`config.mk`:
```
export PLATFORM = asap7
export DESIGN_NAME = uart_tx_con
export DESIGN_NICKNAME = d
export VERILOG_FILES = /design/src/rtl/uart_con_pkg.sv /design/src/rtl/uart_tx_serializer.sv /design/src/rtl/uart_tx_con.sv
export SDC_FILE = /design/constraint.sdc
export NUM_CORES = 1
export LEC_CHECK = 0
export ABC_AREA = 1
export BUFFER_PORTS_ARGS = -buffer_cell BUFx2_ASAP7_75t_R
export CAP_MARGIN = 25
export CORE_MARGIN = 1
export CORE_UTILIZATION = 64
export CORNER = BC
export DETAILED_ROUTE_END_ITERATION = 8
export PLACE_DENSITY = 0.87
export SLEW_MARGIN = 30
export SYNTH_ARGS = -nofsm -noshare
export SYNTH_HDL_FRONTEND = slang
export SYNTH_HIERARCHICAL = 1
export SYNTH_MINIMUM_KEEP_SIZE = 0
export SYNTH_SLANG_ARGS = --single-unit
```
`constraint.sdc`:
```
# times in ps, capacitances in fF
create_clock -name clk -period 710 [get_ports clk]
set_input_delay 142 -clock clk [delete_from_list [all_inputs] [get_ports clk]]
set_output_delay 142 -clock clk [all_outputs]
set_load 2 [all_outputs]
```
`src/rtl/uart_con_pkg.sv`:
```
// Shared definitions for the UART TX memory-mapped controller: descriptor
// field positions, controller FSM encoding and the default control address.
package uart_con_pkg;

  localparam int GO_BIT   = 31;
  localparam int BUSY_BIT = 30;
  localparam int DONE_BIT = 29;
  localparam int ADDR_MSB = 25;
  localparam int ADDR_LSB = 16;
  localparam int CNT_MSB  = 11;
  localparam int CNT_LSB  = 0;

  localparam logic [9:0] CTRL_ADDR_DEFAULT = 10'h3FF;

  typedef enum logic [2:0] {
    IDLE,
    POLL_WAIT,
    ACK,
    FETCH,
    FETCH_WAIT,
    SEND,
    STATUS
  } state_t;

  // Builds a descriptor/status word; every bit outside the named fields is 0.
  function automatic logic [31:0] pack_ctrl(input logic go, input logic bsy,
                                            input logic done, input logic [9:0] addr,
                                            input logic [11:0] cnt);
    logic [31:0] w;
    w                   = '0;
    w[GO_BIT]           = go;
    w[BUSY_BIT]         = bsy;
    w[DONE_BIT]         = done;
    w[ADDR_MSB:ADDR_LSB] = addr;
    w[CNT_MSB:CNT_LSB]   = cnt;
    return w;
  endfunction

endpackage

```
`src/rtl/uart_tx_serializer.sv`:
```
// 8N1 UART transmitter. Accepts a byte on valid&&ready; ready also reasserts
// on the final stop-bit cycle so consecutive frames abut with no idle gap.
module uart_tx_serializer #(
  parameter int CLKS_PER_BIT = 868
) (
  input  logic       clk,
  input  logic       nrst,
  input  logic [7:0] data,
  input  logic       valid,
  output logic       ready,
  output logic       tx
);

  localparam int            BW        = (CLKS_PER_BIT > 1) ? $clog2(CLKS_PER_BIT) : 1;
  localparam logic [BW-1:0] BAUD_LAST = BW'(CLKS_PER_BIT - 1);

  logic          active;
  logic [3:0]    bit_idx;   // 0 = start, 1..8 = data, 9 = stop
  logic [BW-1:0] baud_cnt;
  logic [7:0]    shreg;
  logic          bit_end;
  logic          accept;

  assign bit_end = (baud_cnt == BAUD_LAST);
  assign ready   = !active || ((bit_idx == 4'd9) && bit_end);
  assign accept  = valid && ready;

  // Line level is derived from the frame position; idle (and reset) is high.
  always_comb begin
    tx = 1'b1;
    if (active) begin
      if (bit_idx == 4'd0)      tx = 1'b0;
      else if (bit_idx <= 4'd8) tx = shreg[0];
    end
  end

  // Frame position and baud counters.
  always_ff @(posedge clk or negedge nrst) begin
    if (!nrst) begin
      active   <= 1'b0;
      bit_idx  <= '0;
      baud_cnt <= '0;
    end else if (accept) begin
      active   <= 1'b1;
      bit_idx  <= '0;
      baud_cnt <= '0;
    end else if (active) begin
      if (bit_end) begin
        baud_cnt <= '0;
        if (bit_idx == 4'd9) active  <= 1'b0;
        else                 bit_idx <= bit_idx + 4'd1;
      end else begin
        baud_cnt <= baud_cnt + BW'(1);
      end
    end
  end

  // Data shift register: LSB goes out first, shifted at the end of each data bit.
  always_ff @(posedge clk) begin
    if (accept) begin
      shreg <= data;
    end else if (active && bit_end && (bit_idx >= 4'd1) && (bit_idx <= 4'd8)) begin
      shreg <= {1'b0, shreg[7:1]};
    end
  end

endmodule

```
`src/rtl/uart_tx_con.sv`:
```
// UART TX controller on the data-memory controller port. Polls a descriptor
// word, acknowledges it, streams the referenced bytes out of the serialiser
// and writes a DONE status word back to the same location.
import uart_con_pkg::*;

module uart_tx_con #(
  parameter int         CLKS_PER_BIT  = 868,
  parameter logic [9:0] CTRL_ADDR     = CTRL_ADDR_DEFAULT,
  parameter int         POLL_INTERVAL = 16
) (
  input  logic        clk,
  input  logic        nrst,
  output logic [3:0]  con_write,
  output logic [9:0]  con_addr,
  output logic [31:0] con_in,
  input  logic [31:0] con_out,
  output logic        tx,
  output logic        busy
);

  localparam int            PW        = $clog2(POLL_INTERVAL + 1);
  localparam logic [PW-1:0] POLL_LAST = PW'(POLL_INTERVAL);

  state_t        state, next_state;
  logic [PW-1:0] poll_cnt;
  logic [9:0]    orig_addr;
  logic [11:0]   orig_cnt;
  logic [9:0]    word_addr;
  logic [11:0]   remaining;
  logic [1:0]    byte_idx;
  logic [31:0]   wbuf;
  logic          ser_valid;
  logic          ser_ready;

  assign busy = (state != IDLE) && (state != POLL_WAIT);

  // State register.
  always_ff @(posedge clk or negedge nrst) begin
    if (!nrst) state <= IDLE;
    else       state <= next_state;
  end

  // Next state and memory-port / serialiser handshake outputs.
  always_comb begin
    next_state = state;
    con_write  = 4'b0000;
    con_addr   = '0;
    con_in     = '0;
    ser_valid  = 1'b0;
    case (state)
      IDLE: begin
        if (poll_cnt == POLL_LAST) begin
          con_addr   = CTRL_ADDR;
          next_state = POLL_WAIT;
        end
      end
      POLL_WAIT: next_state = con_out[GO_BIT] ? ACK : IDLE;
      ACK: begin
        con_write  = 4'b1111;
        con_addr   = CTRL_ADDR;
        con_in     = pack_ctrl(1'b0, 1'b1, 1'b0, orig_addr, orig_cnt);
        next_state = (orig_cnt == '0) ? STATUS : FETCH;
      end
      FETCH: begin
        con_addr   = word_addr;
        next_state = FETCH_WAIT;
      end
      FETCH_WAIT: next_state = SEND;
      SEND: begin
        ser_valid = 1'b1;
        if (ser_ready) begin
          if (remaining == 12'd1)   next_state = STATUS;
          else if (byte_idx == 2'd3) next_state = FETCH;
        end
      end
      STATUS: begin
        con_write  = 4'b1111;
        con_addr   = CTRL_ADDR;
        con_in     = pack_ctrl(1'b0, 1'b0, 1'b1, orig_addr, orig_cnt);
        next_state = IDLE;
      end
      default: next_state = IDLE;
    endcase
  end

  // Poll timer, descriptor latch and transfer bookkeeping.
  always_ff @(posedge clk or negedge nrst) begin
    if (!nrst) begin
      poll_cnt  <= '0;
      orig_addr <= '0;
      orig_cnt  <= '0;
      word_addr <= '0;
      remaining <= '0;
      byte_idx  <= '0;
    end else begin
      case (state)
        IDLE: poll_cnt <= (poll_cnt == POLL_LAST) ? '0 : poll_cnt + PW'(1);
        POLL_WAIT: begin
          if (con_out[GO_BIT]) begin
            orig_addr <= con_out[ADDR_MSB:ADDR_LSB];
            orig_cnt  <= con_out[CNT_MSB:CNT_LSB];
            word_addr <= con_out[ADDR_MSB:ADDR_LSB];
            remaining <= con_out[CNT_MSB:CNT_LSB];
          end
        end
        FETCH_WAIT: byte_idx <= '0;
        SEND: begin
          if (ser_ready) begin
            remaining <= remaining - 12'd1;
            byte_idx  <= byte_idx + 2'd1;
            // 10-bit address wraps 3FF -> 000 naturally.
            if (byte_idx == 2'd3) word_addr <= word_addr + 10'd1;
          end
        end
        default: ;
      endcase
    end
  end

  // Word buffer: loaded on fetch, shifted so the next byte is always in [7:0].
  always_ff @(posedge clk) begin
    if (state == FETCH_WAIT)            wbuf <= con_out;
    else if (ser_valid && ser_ready)    wbuf <= {8'h00, wbuf[31:8]};
  end

  uart_tx_serializer #(
    .CLKS_PER_BIT(CLKS_PER_BIT)
  ) u_ser (
    .clk  (clk),
    .nrst (nrst),
    .data (wbuf[7:0]),
    .valid(ser_valid),
    .ready(ser_ready),
    .tx   (tx)
  );

endmodule

```
**After elaboration in Yosys (flattened, before gate mapping)**

Cells that the tools add are included.

- Shift-type cells: 0
- Reductions and logical operators: 25
- $lt $le $gt $ge: 2
- Bitwise gates (word level): 0
- Divide/modulo/power cells: 0
- Mux-type cells: 40
- $mul: 0
- $add $sub $neg: 6
- Eq/ne operators: 18

Operator list:

| kind | number |
|---|---|
| $mux W10 | 7 |
| $mux W32 | 2 |
| $pmux W31 S2 | 1 |
| $pmux W10 S3 | 1 |
| $mux W12 | 2 |
| $pmux W12 S2 | 1 |
| $add A10 B1 Y10 const B | 2 |
| $mux W4 | 5 |
| $pmux W10 S2 | 1 |
| $pmux W3 S6 | 1 |
| $mux W8 | 2 |
| $mux W3 | 5 |
| $eq A12 B1 Y1 const B | 1 |
| $logic_not A12 Y1 | 1 |
| $reduce_bool A2 Y1 | 6 |
| $sub A12 B1 Y12 const B | 1 |
| $eq A10 B10 Y1 const B | 1 |
| $eq A3 B3 Y1 const B | 3 |
| $reduce_and A3 Y1 | 3 |
| $mux W1 | 8 |
| $eq A3 B2 Y1 const B | 2 |
| $logic_and A1 B1 Y1 | 6 |
| $ne A2 B2 Y1 const B | 3 |
| $add A5 B1 Y5 const B | 1 |
| other kinds (22) | 25 |

- Bits in read-only memories: 0
- Input port bits: 34
- Memory bits (writable): 0
- Output and inout port bits: 48
- Bits in registers: 109
- Memories: 0
- Logic and storage cells: 103
- Bits in latches: 0

**Depth between registers and ports, before layout**

- Word-level depth: 6
- Gate-level depth with buffers: 12
- Mapped depth without buffers: 11

**By module**

Netlist, hierarchy kept.

Modules (own cells, without submodules):

| module | cells an instance | area each (um^2) | times used | seq. area each (um^2) |
|---|---|---|---|---|
| uart_tx_con | 602 | 76.195 | 1 | 29.802 |
| uart_tx_serializer | 174 | 23.430 | 1 | 8.019 |

**Worst setup path before layout**

No wires, ideal clock.

- Kind: flip-flop to output port
- Start: register state[0]
- End: output con_addr[0]
- Buffers on the path: 2
- Setup slack: 395.6 ps
- Stages on the path, launching flop included: 8
- Required time: 568.0 ps
- Arrival time: 172.4 ps
- Cells stage by stage: DFFASRHQNx1 BUFx4f INVx1 NOR2x1 INVx1 OA21x2 BUFx3 OAI21x1

- Longest elaborated chain between the ends: 3
- Elaborated cells between the ends (all ways): 6
- Those cells by class: eq/ne (3); mux (1); reduce/logical (2)

Ends and longest elaborated chain:

| item | line | text |
|---|---|---|
| start: declaration | uart_tx_con.sv:24 | `state_t state, next_state;` |
| start signal: assignment | uart_tx_con.sv:40 | `else state <= next_state;` |
| $eq A3 B2 Y1 or $eq A3 B3 Y1 (tied branches) | uart_tx_con.sv:50 | `case (state)` |
| $reduce_or A2 Y1 (no source line) | -- |  |
| $pmux W10 S3 * | uart_tx_con.sv:50 |  |
| end: declaration | uart_tx_con.sv:14 | `output logic [9:0] con_addr,` |

Mark *: on every way between the ends. The rest lies on a longest branch, timed or not.

**Worst setup path after layout**

- Start: register state[0]
- End: output con_addr[8]

Same word-level chain as after synthesis.

==> results by group <==
Run status
  • Status: complete, no violations

Layout
  • Commonest cells after routing, fill and taps aside: NOR2x1 (115), INVx1 (95), NAND2x1 (91)
  • Ratio of cells with drive above 1 in the final layout: 0.203
  • Synthesis-to-finish area growth: 9.41%
  • Number of inserted diodes: 0
  • Non-filler instance count after layout: 986
  • Final Instance Area: 109 sq um
  • Final #Nets: 925
  • Most common cell after layout, fill and taps aside: NOR2x1

Timing
  • Setup-failing EPs final: 0
  • Slew at the pin closest to its max-slew limit: 203 ps
  • Setup TNS: 0 ps
  • Fmax: 2.08 GHz
  • Layout Skew: 5.43 ps
  • Min Clock Period, post-route: 482 ps
  • Slew margin rel.: 0.367
  • RSZ-0062 raised after global routing: false
  • Max-slew violation count: 0
  • Setup ws final: 228 ps
  • Final Cycle Share: 0.678
  • Hold Fails Final Rpt: 0

Global route
  • Vias in the first global route: 6310
  • GR Overflow Total: 0
  • GRT Util Overall: 0.116
  • Largest net degree at the start of global routing: 46
  • Global-route wire length before repair: 3.15 mm

Synth
  • Top cells by area, synth: DFFASRHQNx1 (26%), DFFHQNx1 (12%), NOR2x1 (10%)
  • Synth top area share: 0.263
  • Sequential element share of the synthesized area: 0.380
  • Asr flop ratio synth: 0.633
  • Top FF cell, synth: DFFASRHQNx1
  • Seq cells post-synth: 109
  • XOR/XNOR share of the synthesized area: 0.0161
  • Compound-cell area share of the yosys netlist: 0.206
  • Area share of and/or/nand/nor cells after synthesis: 0.306
  • Unique masters post-synth: 40
  • Mean post-synth cell area: 0.128 sq um
  • Post-Syn Instances: 776
  • Netlist Area Pre-Place: 99.6 sq um
  • Synth warn: 33
  • Adder-Cell Fraction of Synth Area: 0
  • Area leader, netlist: DFFASRHQNx1
  • Largest family of logic cells by synthesized area: simple AND/OR/NAND/NOR gates

Clocking
  • Reg clk slew, reported paths: 24 ps
  • Clock Latency Late Sink: 52 ps
  • Post CTS Setup Buffer Count: 0
  • Hold Buf Count CTS: 0
  • Clk root buf: BUFx4
  • Longest Clk Path Bufs: 2
  • Clock Sinks: 109
  • CTS buffer count: 9
  • CTS tree: built
  • CTS H-tree lvls: 3
  • Post_cts resized: 0

Detailed routing
  • Vias post-DR: 6889
  • Initial DRC Count: 121
  • Antenna-violating nets left: 0
  • Avg WL per Cell: 1.98 um
  • DRC errors left: 0
  • DRT Pass-1 Iters: 3
  • Post-Route WL: 1.96 mm
  • Vias per cell: 6.99

Critical path
  • CP Capture Type: output pin
  • CP arrival: 340 ps
  • RR Startpoint: state[0]$_DFFE_PN0P_
  • Worst Path Max Fanout: 19
  • Reg2reg setup slack: 314 ps
  • Start point of the critical path: state[0]$_DFFE_PN0P_
  • Critical path class: flop to output pin
  • Worst Setup Start Kind: flop
  • Critical Path RT: 568 ps

Die
  • Total die area: 210 sq um
  • Die X: 14.5 um
  • # rows: 45
  • # IOs: 82
  • Initial Util: 0.660
  • Core footprint: 151 sq um
  • Die H: 14.5 um

Pwr
  • Overall power: 353 uW
  • P_leak: 61.2 nW
  • P per Cell Area: 3230 nW/um^2
  • VDD IR max: 0.00128 V

Placed design
  • IO Port Bufs: 73
  • Post-DP Area: 107 sq um
  • Placed Cells: 970
  • Final Wtd Congestion: 0.571
  • Dpl hpwl: 1.49 mm
  • Dpl ws: 289 ps

Min path
  • Worst hold path startpoint: wbuf[3]$_DFFE_PP_
  • Worst hold path class: flop to flop

Run
  • Max-cap violations: 0
per-layer routing:
layer	wire, um	global-route usage
M2	697	0.281
M3	979	0.231
M4	230	0.0272
M5	48	0.0306
M6	0	0
M7	0	0
logic make-up after synthesis:
logic type,after synthesis
other,3
AND/OR/NAND/NOR,308
buffers and inverters,155
flip-flops,109
XOR/XNOR,10
AO/OA/AOI/OAI,191
worst paths after layout:
check / to / cells past startpoint
setup / recovery: con_addr[8] / 6
hold / removal: wbuf[3]$_DFFE_PP_ / 1
setup reg to reg: wbuf[15]$_DFFE_PP_ / 6
hold reg to reg: wbuf[3]$_DFFE_PP_ / 1
max in group asynchronous: u_ser/baud_cnt[9]$_DFFE_PN0P_ / 2
min in group asynchronous: remaining[8]$_DFFE_PN0P_ / 1
state kept, by name, indices dropped and copies added, names as in the netlist:
signal          flops
orig_addr          10
u_ser/baud_cnt     10
remaining          12
wbuf               32
u_ser/shreg         8
state               3
u_ser/bit_idx       4
poll_cnt            5
orig_cnt           12
word_addr          10
u_ser/active        1
byte_idx            2
through the flow:
step	utilization	hold slack, ps
finish	0.722	35.5
detailed placement	0.710	35.0
global route	0.722	37.6
global placement	0.710	35.1
CTS	0.722	35.8
floorplan	-	34.0
cell usage after synthesis (all sizes together), types with 11 or more instances:
cell type and number:
AND3 41, NAND3 14, NOR2 119, NAND2 100
BUF 46, AO21 71, NOR3 11, DFFHQN 40
DFFASRHQN 69, AOI21 33, OAI21 43, INV 109
AND2 17, OA21 24
final cells by class:
type,instances,area (sq um)
repair buffers,76,5.58
tie cells,77,3.37
clock buffers,11,1.43
fillers,753,41.9
flip-flops and latches,109,37.8
well taps,90,2.62
clock inverters,5,0.408
multi-input cells,509,52.7
inverters,109,5.07
worst max-delay path: stages (launching register included):
cell,delay [ps]
DFFASRHQNx1,90
INVx1,40
NOR2x1,23
INVx1,51
OA21x2,46
OAI21x1,13
BUFx2,19
report_power, final:
group	leakage [nW]	total [mW]	switching, mW	internal, mW
clock network	1.48	0.137	0.0811	0.0555
registers	14.0	0.188	0.00288	0.185
logic	45.7	0.0280	0.0179	0.0101
Note: power is estimated with default switching activity, not from simulation.
